<file path="src/rtl/epl_firddist_ctrl_pkg.sv">
// Shared widths and FSM encodings for the read-disturb campaign sequencer.
package epl_firddist_ctrl_pkg;

    localparam int ADDR_WIDTH  = 4;
    localparam int WORD        = 1 << ADDR_WIDTH;  // one mask bit per addressable word
    localparam int TWORD_WIDTH = 8;                // parity word width
    localparam int CNT_W_DEF   = 16;

    typedef enum logic [1:0] {
        FICTL_IDLE  = 2'b00,
        FICTL_ARMED = 2'b01,
        FICTL_DONE  = 2'b10
    } ficState_t;

endpackage

</file>
<file path="src/rtl/epl_firddist_ctrl_if.sv">
// Campaign configuration handshake between a requester and the sequencer.
interface epl_firddist_ctrl_if
    import epl_firddist_ctrl_pkg::*;
    #(parameter int CNT_W = CNT_W_DEF);

    logic                   pCfgValid_i;
    logic                   pCfgReady_o;
    logic [WORD-1:0]        pCfgWordMask_i;
    logic [TWORD_WIDTH-1:0] pCfgBitMask_i;
    logic [CNT_W-1:0]       pCfgCount_i;
    logic                   pCfgWalk_i;

    modport master (
        output pCfgValid_i, pCfgWordMask_i, pCfgBitMask_i, pCfgCount_i, pCfgWalk_i,
        input  pCfgReady_o
    );

    modport slave (
        input  pCfgValid_i, pCfgWordMask_i, pCfgBitMask_i, pCfgCount_i, pCfgWalk_i,
        output pCfgReady_o
    );

endinterface

</file>
<file path="src/rtl/epl_firddist_ctrl.sv">
// Read-disturb fault-injection campaign sequencer. Drives the injector enable
// and masks, snoops the injector's address/strobe to count real injections,
// optionally walks the bit mask, and closes after a programmed count or abort.
module epl_firddist_ctrl
    import epl_firddist_ctrl_pkg::*;
    #(parameter int CNT_W = CNT_W_DEF)
(
    input  logic                   pCLK_i,
    input  logic                   pRST_i,
    epl_firddist_ctrl_if.slave     cfg,
    input  logic                   pAbort_i,
    input  logic [ADDR_WIDTH-1:0]  pA_i,
    input  logic                   pREAD_i,
    output logic                   pFIEN_o,
    output logic [WORD-1:0]        pFiWordMask_o,
    output logic [TWORD_WIDTH-1:0] pFiBitMask_o,
    output logic                   pBusy_o,
    output logic                   pDone_o,
    output logic [CNT_W-1:0]       pInjCnt_o
);

    ficState_t        state;
    logic [CNT_W-1:0] countQ;
    logic             walkQ;
    logic             hit;
    logic             lastHit;

    // Same condition the injector uses, so every counted hit really flipped bits.
    assign hit     = (state == FICTL_ARMED) & pREAD_i & pFiWordMask_o[pA_i];
    // Final injection of a bounded campaign; count 0 never completes.
    assign lastHit = hit & (countQ != '0)
                   & (({1'b0, pInjCnt_o} + 1'b1) == {1'b0, countQ});

    assign cfg.pCfgReady_o = (state == FICTL_IDLE) & ~pRST_i;

    // Campaign FSM with registered injector controls, counter and mask walk.
    always_ff @(posedge pCLK_i) begin
        if (pRST_i) begin
            state         <= FICTL_IDLE;
            countQ        <= '0;
            walkQ         <= 1'b0;
            pFIEN_o       <= 1'b0;
            pFiWordMask_o <= '0;
            pFiBitMask_o  <= '0;
            pBusy_o       <= 1'b0;
            pDone_o       <= 1'b0;
            pInjCnt_o     <= '0;
        end else begin
            case (state)
                FICTL_IDLE: begin
                    pDone_o <= 1'b0;
                    if (cfg.pCfgValid_i) begin
                        pFiWordMask_o <= cfg.pCfgWordMask_i;
                        pFiBitMask_o  <= cfg.pCfgBitMask_i;
                        countQ        <= cfg.pCfgCount_i;
                        walkQ         <= cfg.pCfgWalk_i;
                        pInjCnt_o     <= '0;
                        pFIEN_o       <= 1'b1;
                        pBusy_o       <= 1'b1;
                        state         <= FICTL_ARMED;
                    end
                end
                FICTL_ARMED: begin
                    // A hit coinciding with abort already happened on the read
                    // path, so it is accounted for regardless of the exit taken.
                    if (hit) begin
                        if (pInjCnt_o != '1)
                            pInjCnt_o <= pInjCnt_o + 1'b1;
                        if (walkQ)
                            pFiBitMask_o <= {pFiBitMask_o[TWORD_WIDTH-2:0],
                                             pFiBitMask_o[TWORD_WIDTH-1]};
                    end
                    if (pAbort_i) begin
                        pFIEN_o <= 1'b0;
                        pBusy_o <= 1'b0;
                        state   <= FICTL_IDLE;
                    end else if (lastHit) begin
                        pFIEN_o <= 1'b0;
                        pBusy_o <= 1'b0;
                        pDone_o <= 1'b1;
                        state   <= FICTL_DONE;
                    end
                end
                FICTL_DONE: begin
                    pDone_o <= 1'b0;
                    state   <= FICTL_IDLE;
                end
                default: begin
                    pFIEN_o <= 1'b0;
                    pBusy_o <= 1'b0;
                    pDone_o <= 1'b0;
                    state   <= FICTL_IDLE;
                end
            endcase
        end
    end

endmodule
</file>
<file path="src/flat_wrapper.sv">
// flat-port wrapper written by rule: the top's interface ports become plain ports
module epl_firddist_ctrl_flat import epl_firddist_ctrl_pkg::*;
#(parameter int CNT_W = CNT_W_DEF)
  (pCLK_i, pRST_i, pAbort_i, pA_i, pREAD_i, pFIEN_o, pFiWordMask_o, pFiBitMask_o, pBusy_o, pDone_o, pInjCnt_o, cfg_pCfgValid_i, cfg_pCfgWordMask_i, cfg_pCfgBitMask_i, cfg_pCfgCount_i, cfg_pCfgWalk_i, cfg_pCfgReady_o);
  epl_firddist_ctrl_if #(.CNT_W(CNT_W)) cfg_i ();
  input  logic pCLK_i;
  input  logic pRST_i;
  input  logic pAbort_i;
  input  logic [ADDR_WIDTH-1:0] pA_i;
  input  logic pREAD_i;
  output logic pFIEN_o;
  output logic [WORD-1:0] pFiWordMask_o;
  output logic [TWORD_WIDTH-1:0] pFiBitMask_o;
  output logic pBusy_o;
  output logic pDone_o;
  output logic [CNT_W-1:0] pInjCnt_o;
  input wire logic [$bits(cfg_i.pCfgValid_i)-1:0] cfg_pCfgValid_i;
  input wire logic [$bits(cfg_i.pCfgWordMask_i)-1:0] cfg_pCfgWordMask_i;
  input wire logic [$bits(cfg_i.pCfgBitMask_i)-1:0] cfg_pCfgBitMask_i;
  input wire logic [$bits(cfg_i.pCfgCount_i)-1:0] cfg_pCfgCount_i;
  input wire logic [$bits(cfg_i.pCfgWalk_i)-1:0] cfg_pCfgWalk_i;
  output wire logic [$bits(cfg_i.pCfgReady_o)-1:0] cfg_pCfgReady_o;
  assign cfg_i.pCfgValid_i = cfg_pCfgValid_i;
  assign cfg_i.pCfgWordMask_i = cfg_pCfgWordMask_i;
  assign cfg_i.pCfgBitMask_i = cfg_pCfgBitMask_i;
  assign cfg_i.pCfgCount_i = cfg_pCfgCount_i;
  assign cfg_i.pCfgWalk_i = cfg_pCfgWalk_i;
  assign cfg_pCfgReady_o = cfg_i.pCfgReady_o;
  epl_firddist_ctrl #(.CNT_W(CNT_W)) u_core (.pCLK_i(pCLK_i), .pRST_i(pRST_i), .cfg(cfg_i), .pAbort_i(pAbort_i), .pA_i(pA_i), .pREAD_i(pREAD_i), .pFIEN_o(pFIEN_o), .pFiWordMask_o(pFiWordMask_o), .pFiBitMask_o(pFiBitMask_o), .pBusy_o(pBusy_o), .pDone_o(pDone_o), .pInjCnt_o(pInjCnt_o));
endmodule
</file>
<file path="config.mk">
export PLATFORM = ihp-sg13g2
export DESIGN_NAME = epl_firddist_ctrl_flat
export DESIGN_NICKNAME = d
export VERILOG_FILES = /design/src/rtl/epl_firddist_ctrl_pkg.sv /design/src/rtl/epl_firddist_ctrl_if.sv /design/src/rtl/epl_firddist_ctrl.sv /design/src/flat_wrapper.sv
export SDC_FILE = /design/constraint.sdc
export NUM_CORES = 1
export LEC_CHECK = 0
export ABC_CLOCK_PERIOD_IN_PS = 3150
export BUFFER_PORTS_ARGS = -buffer_cell sg13g2_buf_2
export CORE_ASPECT_RATIO = 0.9
export CORE_MARGIN = 20
export CORE_UTILIZATION = 57
export CTS_CLUSTER_DIAMETER = 30
export DETAILED_ROUTE_END_ITERATION = 8
export GPL_TIMING_DRIVEN = 0
export PLACE_DENSITY_LB_ADDON = 0.1
export RECOVER_POWER = 50
export SLEW_MARGIN = 20
export SYNTH_ARGS = -nofsm -noshare
export SYNTH_HDL_FRONTEND = slang
export SYNTH_SLANG_ARGS = --single-unit
</file>
<file path="constraint.sdc">
create_clock -name pCLK_i -period 3.15 [get_ports pCLK_i]
set_clock_uncertainty 0.15 [all_clocks]
set_input_delay 0.4725 -clock pCLK_i [delete_from_list [all_inputs] [get_ports pCLK_i]]
set_output_delay 0.4725 -clock pCLK_i [all_outputs]
set_load 0.03 [all_outputs]
</file>
==> results of run 1 <==
worst max-delay path: stages, from the launching register on:
cell and delay [ps]:
dfrbpq_1 200, buf_8 90, buf_1 170, nand4_1 150, buf_4 120, buf_1 170, nor3_2 190, buf_8 120
buf_1 160, or2_1 130, nand4_1 120, or4_1 230, nor4_2 250, a21o_1 180
flip-flops by register name, summed over array words and instances (netlist names):
name and count:
u_core.pInjCnt_o 16, u_core.pFiBitMask_o 8, u_core.pFIEN_o 1, u_core.countQ 16
u_core.state 2, u_core.walkQ 1, u_core.pDone_o 1, u_core.pFiWordMask_o 16
power breakdown:
group | switching [mW] | internal (mW)
Combinational | 0.122 | 0.0846
Sequential | 0.0222 | 1.09
Clock | 0.225 | 0.385
cell usage in the layout, fill, tap and decap left out, types with 11 or more instances in the layout:
master,count
o21ai_1,17
dfrbpq_1,61
mux2_1,15
buf_2,53
xnor2_1,11
buf_8,18
nor2b_1,13
inv_1,14
tiehi,61
nor2_1,27
and2_1,11
nand2_1,79
nor3_1,20
a21oi_1,52
buf_1,86
metal layers:
metal   GRT usage (%)  up-vias  share of wire, %  wire, µm
Metal1              -     1789                 -         -
Metal2          25.33     1585                52      7713
Metal3          14.49      145                43      6293
Metal5              0        -                 0         0
Metal4        0.08764        0               5.4       798
cell usage after synthesis, drive strengths merged, types with 5 or more instances:
master and number:
nor4 5, buf 24, nor2 27, nand4 9, nor3 23, nand3 5
and3 6, a21oi 52, nand2 79, xnor2 11, nor2b 13, inv 11
mux2 15, and2 11, dfrbpq 61, o21ai 17
logic make-up (layout without fill, tap and decap cells):
| logic type | after synthesis | after routing | synth area share (%) |
|---|---|---|---|
| other | 1 | 61 | 0.1136 |
| XOR/XNOR | 15 | 15 | 3.408 |
| multiplexers | 19 | 19 | 6.646 |
| AND/OR/NAND/NOR | 195 | 195 | 26.92 |
| AO/OA/AOI/OAI | 79 | 79 | 11.73 |
| flip-flops | 61 | 61 | 46.78 |
| buffers and inverters | 35 | 173 | 4.402 |
through the flow:
stage / hold WS (ps) / util [%] / total power [mW] / setup WS, ps / cell area (µm²)
2_1_floorplan: 126.6 / - / 1.252 / 1331 / 6824
3_3_place_gp: 139.3 / 72.86 / 1.321 / 999.1 / 7668
5_1_grt: 131.0 / 77.71 / 1.997 / 499.5 / 8178
4_1_cts: 145.9 / 78.47 / 1.948 / 661.0 / 8257
3_5_place_dp: 148.7 / 74.59 / 1.337 / 685.4 / 7849
6_report: 155.0 / 77.71 / 1.934 / 604.7 / 8178
how the worst max path moves through the flow:
stage / start / end / slack, ps / cells after the start
after global placement: pA_i[2] / u_core.pDone_o / 1000 / 8
after global routing: u_core.pInjCnt_o[0] / u_core.pDone_o / 500 / 13
after floorplan: pA_i[2] / u_core.pDone_o / 1330 / 7
after detailed placement: u_core.pInjCnt_o[0] / u_core.pDone_o / 690 / 13
final: u_core.pInjCnt_o[0] / u_core.pDone_o / 600 / 13
after CTS: u_core.pInjCnt_o[0] / u_core.pDone_o / 660 / 13
final cells by class:
class                      count  area, µm²
multi-input combinational    308       3112
sequential                    61       2988
fill                         499       2346
timing repair buffer         118      945.3
tie                           61      442.7
clock buffer                  17      391.9
buffer                        24      221.4
inverter                      11      59.88
clock inverter                 3      16.33
==> reports/metrics.cfg, run 1 <==
[drt]
vias=3519
drtAntennaViolNets=0
dr.pass1.iters=4
wire_per_inst_um=24.55
drtIter0Drc=277
wirelength_um=14810
vias_per_cell=5.836
route.detailed.drc=0

[synth]
avgSynthCellArea_um2=15.77
ys_types=33
synth-main-ff-cell=dfrbpq_1
yosysTopAreaCellShare_pct=46.78
yosysWarnings=1
synthCells=405
synth.ff_latch_count=61
synth_area_leaders=dfrbpq_1 (47%), nand2_1 (9.0%), a21oi_1 (7.4%), mux2_1 (4.3%), nor2_1 (3.1%)
synthesis.area_mm2=0.006389
ys_seq_area_share_pct=46.78
yosysTopAreaCell=dfrbpq_1

[floorplan]
fp.coreArea_mm2=0.01052
die_y_um=140.4
pin_count=94
n_tap_cell=0
die_area_mm2=0.02129
rows=25
start_util_pct=60.71
die_x_um=151.6

[cts]
cts_hold_buf=0
post-cts-setup-buffers=0
htreeDepth=4
cts_buffer_depth=2
path_clk_slew_ps=30
clk_latency_ps=330
cts_root_buf=buf_4
ctsResizeCount=0
cts_buffers=17
cts_sinks=61
cts_tree=done

[run_status]
status=complete, but fails checks
violations=max-fanout violations

[power]
cellPowerDensity_mw_per_mm2=236.5
p_leak_nw=186.3
irDropWorstVdd_uv=2897

[timing]
worst_pin_slew_ps=334.4
period_share_pct=80.80
setup-violations-final=0
fmax_ghz=0.3929
drv_slew=0
fin_crit_ps=2545
relSlewSlack_pct=86.66
fin_tns_setup_ps=0
rsz0062_at_grt=false
drv_fanout=1
finalHoldViolCount=0

[place]
dp.cells=583
hpwlAfterDp_um=12030
globalplace.congestion=0.5338
port_buffers=93

[hold_path]
whs_endpoint=u_core.walkQ
whs_path_depth=2
hold_path.startpoint=u_core.walkQ
hold_path_class=reg2reg

[setup_path]
arrival_ps=2610
worstSetupPathType=reg2reg
rr_worst_depth=13
r2r-end=u_core.pDone_o
endpoint_kind=flip-flop
start_kind=flip-flop
crit_path_max_fanout=8
regToRegSetupSlack_ps=600
crit_required_ps=3220
r2r_start=u_core.pInjCnt_o[0]

[cells_and_area]
final_net_count=652
drive_above_1_share_pct=12.94
area_delta_synth_final_pct=28.00
fin_cells=603
n_antenna_cell=0

[global_route]
grt-ovfl-total=0
grt_antenna_before_repair=0
grt_pass1_vias=3384
groute.usage.overall_pct=9.607
grt_max_degree=17
grt_pass1_wl_um=22840

[job]
maxCapViolations=0

No activity file was read; power rests on OpenSTA's default activity.
==> inputs of run 2 (changes only) <==
--- a/config.mk
+++ b/config.mk
@@ -5,11 +5,11 @@
 export SDC_FILE = /design/constraint.sdc
 export NUM_CORES = 1
 export LEC_CHECK = 0
-export ABC_CLOCK_PERIOD_IN_PS = 3150
+export ABC_CLOCK_PERIOD_IN_PS = 2300
 export BUFFER_PORTS_ARGS = -buffer_cell sg13g2_buf_2
 export CORE_ASPECT_RATIO = 0.9
 export CORE_MARGIN = 20
-export CORE_UTILIZATION = 57
+export CORE_UTILIZATION = 49
 export CTS_CLUSTER_DIAMETER = 30
 export DETAILED_ROUTE_END_ITERATION = 8
 export GPL_TIMING_DRIVEN = 0
==> constraint.sdc (replaced) <==
create_clock -name pCLK_i -period 2.3 [get_ports pCLK_i]
set_clock_uncertainty 0.15 [all_clocks]
set_input_delay 0.345 -clock pCLK_i [delete_from_list [all_inputs] [get_ports pCLK_i]]
set_output_delay 0.345 -clock pCLK_i [all_outputs]
set_load 0.03 [all_outputs]
==> reports/metrics.cfg, run 2 (synthesis gave the netlist of run 1 again) <==
[drt]
drtIter0Drc=168  ; was 277
route.detailed.drc=0  ; unchanged
route.metal4.wl_um=304  ; was 798 µm
wirelength_um=14940  ; was 14,810 µm
wire_per_inst_um=24.73  ; was 24.55 µm
route.metal3.wl_um=6520  ; was 6293 µm
metal2Wirelength_um=8111  ; was 7713 µm
vias_per_cell=5.583  ; was 5.836
dr.pass1.iters=5  ; was 4
vias=3372  ; was 3,519
drtAntennaViolNets=0  ; unchanged

[timing]
period_share_pct=93.53  ; was 80.80%
fmax_ghz=0.4649  ; was 0.3929 GHz
drv_fanout=1  ; unchanged
finalHoldViolCount=0  ; unchanged
setup-violations-final=0  ; unchanged
worst_pin_slew_ps=333.2  ; was 334.4 ps
fin_tns_setup_ps=0  ; unchanged
fin_crit_ps=2151  ; was 2545 ps
rsz0062_at_grt=false  ; unchanged
fin_ws_ps=148.9  ; was 604.7 ps
relSlewSlack_pct=86.71  ; was 86.66%
drv_slew=0  ; unchanged

[global_route]
groute.usage.overall_pct=8.558  ; was 9.607%
grt_antenna_before_repair=0  ; unchanged
grt-ovfl-total=0  ; unchanged
grt_pass1_vias=3501  ; was 3,384
grt_pass1_wl_um=23080  ; was 22,840 µm
grt_max_degree=17  ; unchanged

[cts]
cts_sinks=61  ; unchanged
htreeDepth=4  ; unchanged
cts_buffer_depth=2  ; unchanged
cts_root_buf=buf_4  ; unchanged
cts_hold_buf=0  ; unchanged
cts_buffers=17  ; unchanged
path_clk_slew_ps=30  ; about the same
cts_tree=done  ; unchanged
clk_latency_ps=320  ; was 330 ps

[power]
internal_power_mw=2.142  ; was 1.564 mW
p_comb_share_pct=10.7  ; about the same
p_leak_nw=285.0  ; was 186.3 nW
pwr-share-seq_pct=58.0  ; was 57.8%
cellPowerDensity_mw_per_mm2=321.2  ; was 236.5 mW/mm²
p_sw_mw=0.4947  ; was 0.3691 mW
irDropWorstVdd_uv=4617  ; was 2897 µV
clock_power_share_pct=31.3  ; was 31.5%
switching_share_pct=18.76  ; was 19.09%

[cells_and_area]
fin_cells=604  ; was 603
layout_commonest_cell=buf_1  ; unchanged
post-route-util_pct=67.04  ; was 77.71%
area_delta_synth_final_pct=28.51  ; was 28.00%
final_net_count=653  ; was 652
drive_above_1_share_pct=14.07  ; was 12.94%
n_antenna_cell=0  ; unchanged
most-common-layout-cells=buf_1 (81), nand2_1 (79), dfrbpq_1 (61), tiehi (61), buf_2 (57)  ; was buf_1 (86), nand2_1 (79), dfrbpq_1 (61), tiehi (61), buf_2 (53)
final_cell_area_mm2=0.008210  ; was 0.008178 mm²
top_regs=u_core.countQ: 16 flops, u_core.pFiWordMask_o: 16 flops, u_core.pInjCnt_o: 16 flops  ; unchanged

[place]
place_ws_ps=-105.9  ; was 685.4 ps
place_area_mm2=0.007849  ; unchanged
hpwlAfterDp_um=12170  ; was 12,030 µm
port_buffers=93  ; unchanged
dp.cells=583  ; unchanged
globalplace.congestion=0.5376  ; was 0.5338

[run_status]
status=complete, but fails checks  ; unchanged
violations=max-fanout violations  ; unchanged

[floorplan]
fp.coreArea_mm2=0.01225  ; was 0.01052 mm²
n_tap_cell=0  ; unchanged
die_x_um=160.4  ; was 151.6 µm
start_util_pct=52.16  ; was 60.71%
rows=27  ; was 25
die_y_um=148.3  ; was 140.4 µm
die_area_mm2=0.02379  ; was 0.02129 mm²
pin_count=94  ; unchanged

[setup_path]
rr_worst_depth=14  ; was 13
r2r-end=u_core.pDone_o  ; unchanged
worstSetupPathType=reg2reg  ; unchanged
endpoint_kind=flip-flop  ; unchanged
r2r_start=u_core.pInjCnt_o[0]  ; unchanged
crit_path_max_fanout=8  ; unchanged
regToRegSetupSlack_ps=150  ; was 600 ps
start_kind=flip-flop  ; unchanged
crit_required_ps=2360  ; was 3220 ps
arrival_ps=2210  ; was 2610 ps

[job]
maxCapViolations=0  ; unchanged

[hold_path]
whs_path_depth=3  ; was 2
hold_path_class=in2reg  ; was reg2reg
whs_endpoint=u_core.pFiWordMask_o[1]  ; was u_core.walkQ
hold_path.startpoint=cfg_pCfgWordMask_i[1]  ; was u_core.walkQ

run 2: worst max-delay path by stage:
stage	endpoint	startpoint	depth (start not counted)	slack, ps
after floorplan	u_core.pDone_o	u_core.pInjCnt_o[0]	10	520
after global placement	u_core.pDone_o	pA_i[2]	8	250
after detailed placement	u_core.pDone_o	u_core.pInjCnt_o[0]	13	-110
after CTS	u_core.pDone_o	u_core.pInjCnt_o[0]	14	30
after global routing	u_core.pInjCnt_o[11]	u_core.pInjCnt_o[0]	13	5
final	u_core.pDone_o	u_core.pInjCnt_o[0]	14	150
run 2: what timing repair did:
action                                 4_1_cts  5_1_grt
endpoints found under the hold margin        0        0
pin swaps                                    1        1
resized for setup                            2        5
setup endpoints to repair                    4       12
setup buffers                                1        0
run 2: metrics by stage:
step           hold slack [ps]  power (mW)
2_1_floorplan            126.6       1.714
3_3_place_gp             143.4       1.810
3_5_place_dp             147.9       1.830
4_1_cts                  28.41       2.656
5_1_grt                  19.01       2.720
6_report                 40.82       2.637
run 2: power groups by stage:
stage / registers (mW) / clock network (mW) / logic (mW)
after floorplan: 1.56 / 0 / 0.150
after global placement: 1.54 / 0 / 0.268
after global routing: 1.53 / 0.876 / 0.310
after detailed placement: 1.54 / 0 / 0.286
final: 1.53 / 0.826 / 0.282
after CTS: 1.53 / 0.837 / 0.288
run 2: worst max-delay path: stages (launching register included):
cell,delay [ps]
dfrbpq_1,200
buf_8,80
buf_2,110
nand4_1,110
buf_4,110
buf_4,100
nor3_2,130
buf_8,120
buf_4,110
or2_1,80
nand4_1,120
or4_1,240
nor4_2,140
buf_2,140
a21o_1,110
run 2: layout make-up:
cell class	instances	area [µm²]
Inverter	11	59.88
Tie cell	61	442.7
Fill cell	675	4037
Buffer	24	221.4
Sequential cell	61	2988
Clock inverter	3	16.33
Multi-Input combinational cell	308	3115
Clock buffer	17	391.9
Timing Repair Buffer	119	974.3
run 2: metal layers:
metal / track usage [%] / vias to the layer above / part of all wire, %
Metal1: - / 1790 / -
Metal5: 0 / - / 0
Metal3: 13.92 / 73 / 44
Metal4: 0.09703 / 0 / 2.0
Metal2: 21.13 / 1509 / 54
==> inputs of run 3 (changes only) <==
--- a/config.mk
+++ b/config.mk
@@ -7,12 +7,14 @@
 export LEC_CHECK = 0
 export ABC_CLOCK_PERIOD_IN_PS = 2300
 export BUFFER_PORTS_ARGS = -buffer_cell sg13g2_buf_2
+export CAP_MARGIN = 20
 export CORE_ASPECT_RATIO = 0.9
 export CORE_MARGIN = 20
 export CORE_UTILIZATION = 49
 export CTS_CLUSTER_DIAMETER = 30
 export DETAILED_ROUTE_END_ITERATION = 8
 export GPL_TIMING_DRIVEN = 0
+export HOLD_SLACK_MARGIN = 0.12
 export PLACE_DENSITY_LB_ADDON = 0.1
 export RECOVER_POWER = 50
 export SLEW_MARGIN = 20
==> reports/metrics.cfg, run 3 (synthesis gave the netlist of run 1 again) <==
[run_status]
status=complete, but fails checks  ; unchanged
violations=max-fanout violations  ; unchanged

[cts]
path_clk_slew_ps=30  ; about the same
cts_root_buf=buf_4  ; unchanged
cts_buffer_depth=2  ; unchanged
clk_latency_ps=320  ; about the same
htreeDepth=4  ; unchanged
cts_tree=done  ; unchanged
cts_buffers=17  ; unchanged
cts_sinks=61  ; unchanged

[setup_path]
r2r-end=u_core.pDone_o  ; unchanged
crit_path_max_fanout=8  ; unchanged
endpoint_kind=flip-flop  ; unchanged
critical_path_buf_inv_count=7  ; unchanged
regToRegSetupSlack_ps=140  ; was 150 ps
critPathMostFrequentCell=buf_4  ; unchanged
crit_required_ps=2360  ; about the same
cp_cell_sequence=buf_8 -> buf_2 -> nand4_1 -> buf_4 -> buf_4 -> nor3_2 -> buf_8 -> buf_4 -> or2_1 -> nand4_1 -> or4_1 -> nor4_2 -> buf_2 -> a21o_1  ; unchanged
slowest_stage=or4_1  ; unchanged
worstSetupPathType=reg2reg  ; unchanged
r2r_start=u_core.pInjCnt_o[0]  ; unchanged
start_kind=flip-flop  ; unchanged
arrival_ps=2220  ; was 2210 ps
worst_path_largest_cell_delay_ps=240  ; about the same
rr_worst_depth=14  ; unchanged
crit_family=simple AND/OR/NAND/NOR gates  ; unchanged

[cells_and_area]
most-common-layout-cells=buf_1 (82), nand2_1 (79), dfrbpq_1 (61), tiehi (61), buf_2 (56)  ; was buf_1 (81), nand2_1 (79), dfrbpq_1 (61), tiehi (61), buf_2 (57)
n_fill_cell=618  ; was 675
post-route-util_pct=71.82  ; was 67.04%
seq_area_mm2=0.002988  ; unchanged
final_net_count=689  ; was 653
top_regs=u_core.countQ: 16 flops, u_core.pFiWordMask_o: 16 flops, u_core.pInjCnt_o: 16 flops  ; unchanged
area_delta_synth_final_pct=37.69  ; was 28.51%
n_antenna_cell=0  ; unchanged
drive_above_1_share_pct=13.13  ; was 14.07%
layout_commonest_cell=buf_1  ; unchanged
multi_input_area_mm2=0.003115  ; unchanged

[drt]
route.detailed.drc=0  ; unchanged
drtAntennaViolNets=0  ; unchanged
dr.pass1.iters=4  ; was 5
wirelength_um=15780  ; was 14,940 µm
vias=3571  ; was 3,372
drtIter0Drc=201  ; was 168
vias_per_cell=5.580  ; was 5.583
wire_per_inst_um=24.66  ; was 24.73 µm

[hold_path]
whs_endpoint=u_core.walkQ  ; was u_core.pFiWordMask_o[1]
whs_path_depth=2  ; was 3
hold_path.startpoint=u_core.walkQ  ; was cfg_pCfgWordMask_i[1]
hold_path_class=reg2reg  ; was in2reg

[timing]
setup-violations-final=0  ; unchanged
relSlewSlack_pct=86.38  ; was 86.71%
fin_ws_ps=136.9  ; was 148.9 ps
fmax_ghz=0.4623  ; was 0.4649 GHz
rsz0062_at_grt=false  ; unchanged
fin_crit_ps=2163  ; was 2151 ps
drv_slew=0  ; unchanged
drv_fanout=1  ; unchanged
finalHoldViolCount=0  ; unchanged
worst_pin_slew_ps=341.5  ; was 333.2 ps
period_share_pct=94.05  ; was 93.53%

[power]
cellPowerDensity_mw_per_mm2=304.6  ; was 321.2 mW/mm²
pwr-share-seq_pct=57.1  ; was 58.0%
p_comb_share_pct=12.0  ; was 10.7%
p_leak_nw=265.3  ; was 285.0 nW
clock_power_share_pct=30.9  ; was 31.3%
internal_power_mw=2.174  ; was 2.142 mW
switching_share_pct=18.85  ; was 18.76%
p_sw_mw=0.5050  ; was 0.4947 mW
irDropWorstVdd_uv=4319  ; was 4617 µV
total_power_mw=2.680  ; was 2.637 mW

[place]
globalplace.congestion=0.5376  ; unchanged
port_buffers=93  ; unchanged
place_ws_ps=-105.9  ; unchanged
hpwlAfterDp_um=12170  ; unchanged

[floorplan]
n_tap_cell=0  ; unchanged
fp.coreArea_mm2=0.01225  ; unchanged
pin_count=94  ; unchanged
die_x_um=160.4  ; unchanged
die_area_mm2=0.02379  ; unchanged
die_y_um=148.3  ; unchanged
start_util_pct=52.16  ; unchanged
rows=27  ; unchanged

[global_route]
grt_pass1_vias=3650  ; was 3,501
grt_pass1_wl_um=24510  ; was 23,080 µm
grt_antenna_before_repair=0  ; unchanged
grt-ovfl-total=0  ; unchanged
groute.usage.overall_pct=9.063  ; was 8.558%
grt_max_degree=17  ; unchanged

[job]
maxCapViolations=0  ; unchanged

## run 3: cell types whose count changed in the layout (fill, tap and decap cells not counted)
cell / change
buf_2: -1
dlygate4sd3_1: +36
buf_1: +1
## run 3: metal layers
layer / part of all wire (%) / track usage (%) / wire (µm)
Metal3: 42 / 14.23 / 6673
Metal2: 55 / 23.07 / 8674
Metal4: 2.7 / 0.09703 / 428
Metal5: 0.044 / 0 / 7
## run 3: per-stage QoR
stage                     cells  instance area, µm²  hold slack, ps  TNS (ps)
final                       640                8796           153.2         0
after global routing        640                8796           133.4         0
after CTS                   640                8858           143.6         0
after detailed placement    583                7849           147.9    -284.5
after global placement      558                7668           143.4         0
after floorplan             465                6824           126.6         0
## run 3: tightest hold or removal path: stages, from the launching register on
cell and delay (ps):
dfrbpq_1 180, nand2_1 40, a21oi_1 50
## run 3: worst max-delay path by stage
stage                      endpoint  depth (start not counted)           startpoint
2_1_floorplan        u_core.pDone_o                         10  u_core.pInjCnt_o[0]
3_3_place_gp         u_core.pDone_o                          8              pA_i[2]
3_5_place_dp         u_core.pDone_o                         13  u_core.pInjCnt_o[0]
4_1_cts              u_core.pDone_o                         14  u_core.pInjCnt_o[0]
5_1_grt        u_core.pInjCnt_o[11]                         13  u_core.pInjCnt_o[0]
6_report             u_core.pDone_o                         14  u_core.pInjCnt_o[0]
## run 3: cell type report
type | instances | share of cell area [%]
clock inverter | 3 | 0.1856
buffer | 24 | 2.517
multi-input combinational | 308 | 35.42
sequential | 61 | 33.97
inverter | 11 | 0.6807
tie | 61 | 5.033
timing repair buffer | 155 | 17.74
clock buffer | 17 | 4.455
## run 3: power groups by stage
stage	registers [mW]	logic, mW	clock network (mW)
3_5_place_dp	1.54	0.286	0
2_1_floorplan	1.56	0.150	0
4_1_cts	1.53	0.326	0.837
3_3_place_gp	1.54	0.268	0
6_report	1.53	0.322	0.828
5_1_grt	1.53	0.351	0.877
## run 3: repair_timing
item | 4_1_cts | 5_1_grt
setup endpoints to repair | 4 | 12
hold buffers | 36 | 0
resized for setup | 2 | 5
setup buffers | 1 | 0
endpoints found under the hold margin | 36 | 0
pin swaps | 1 | 1
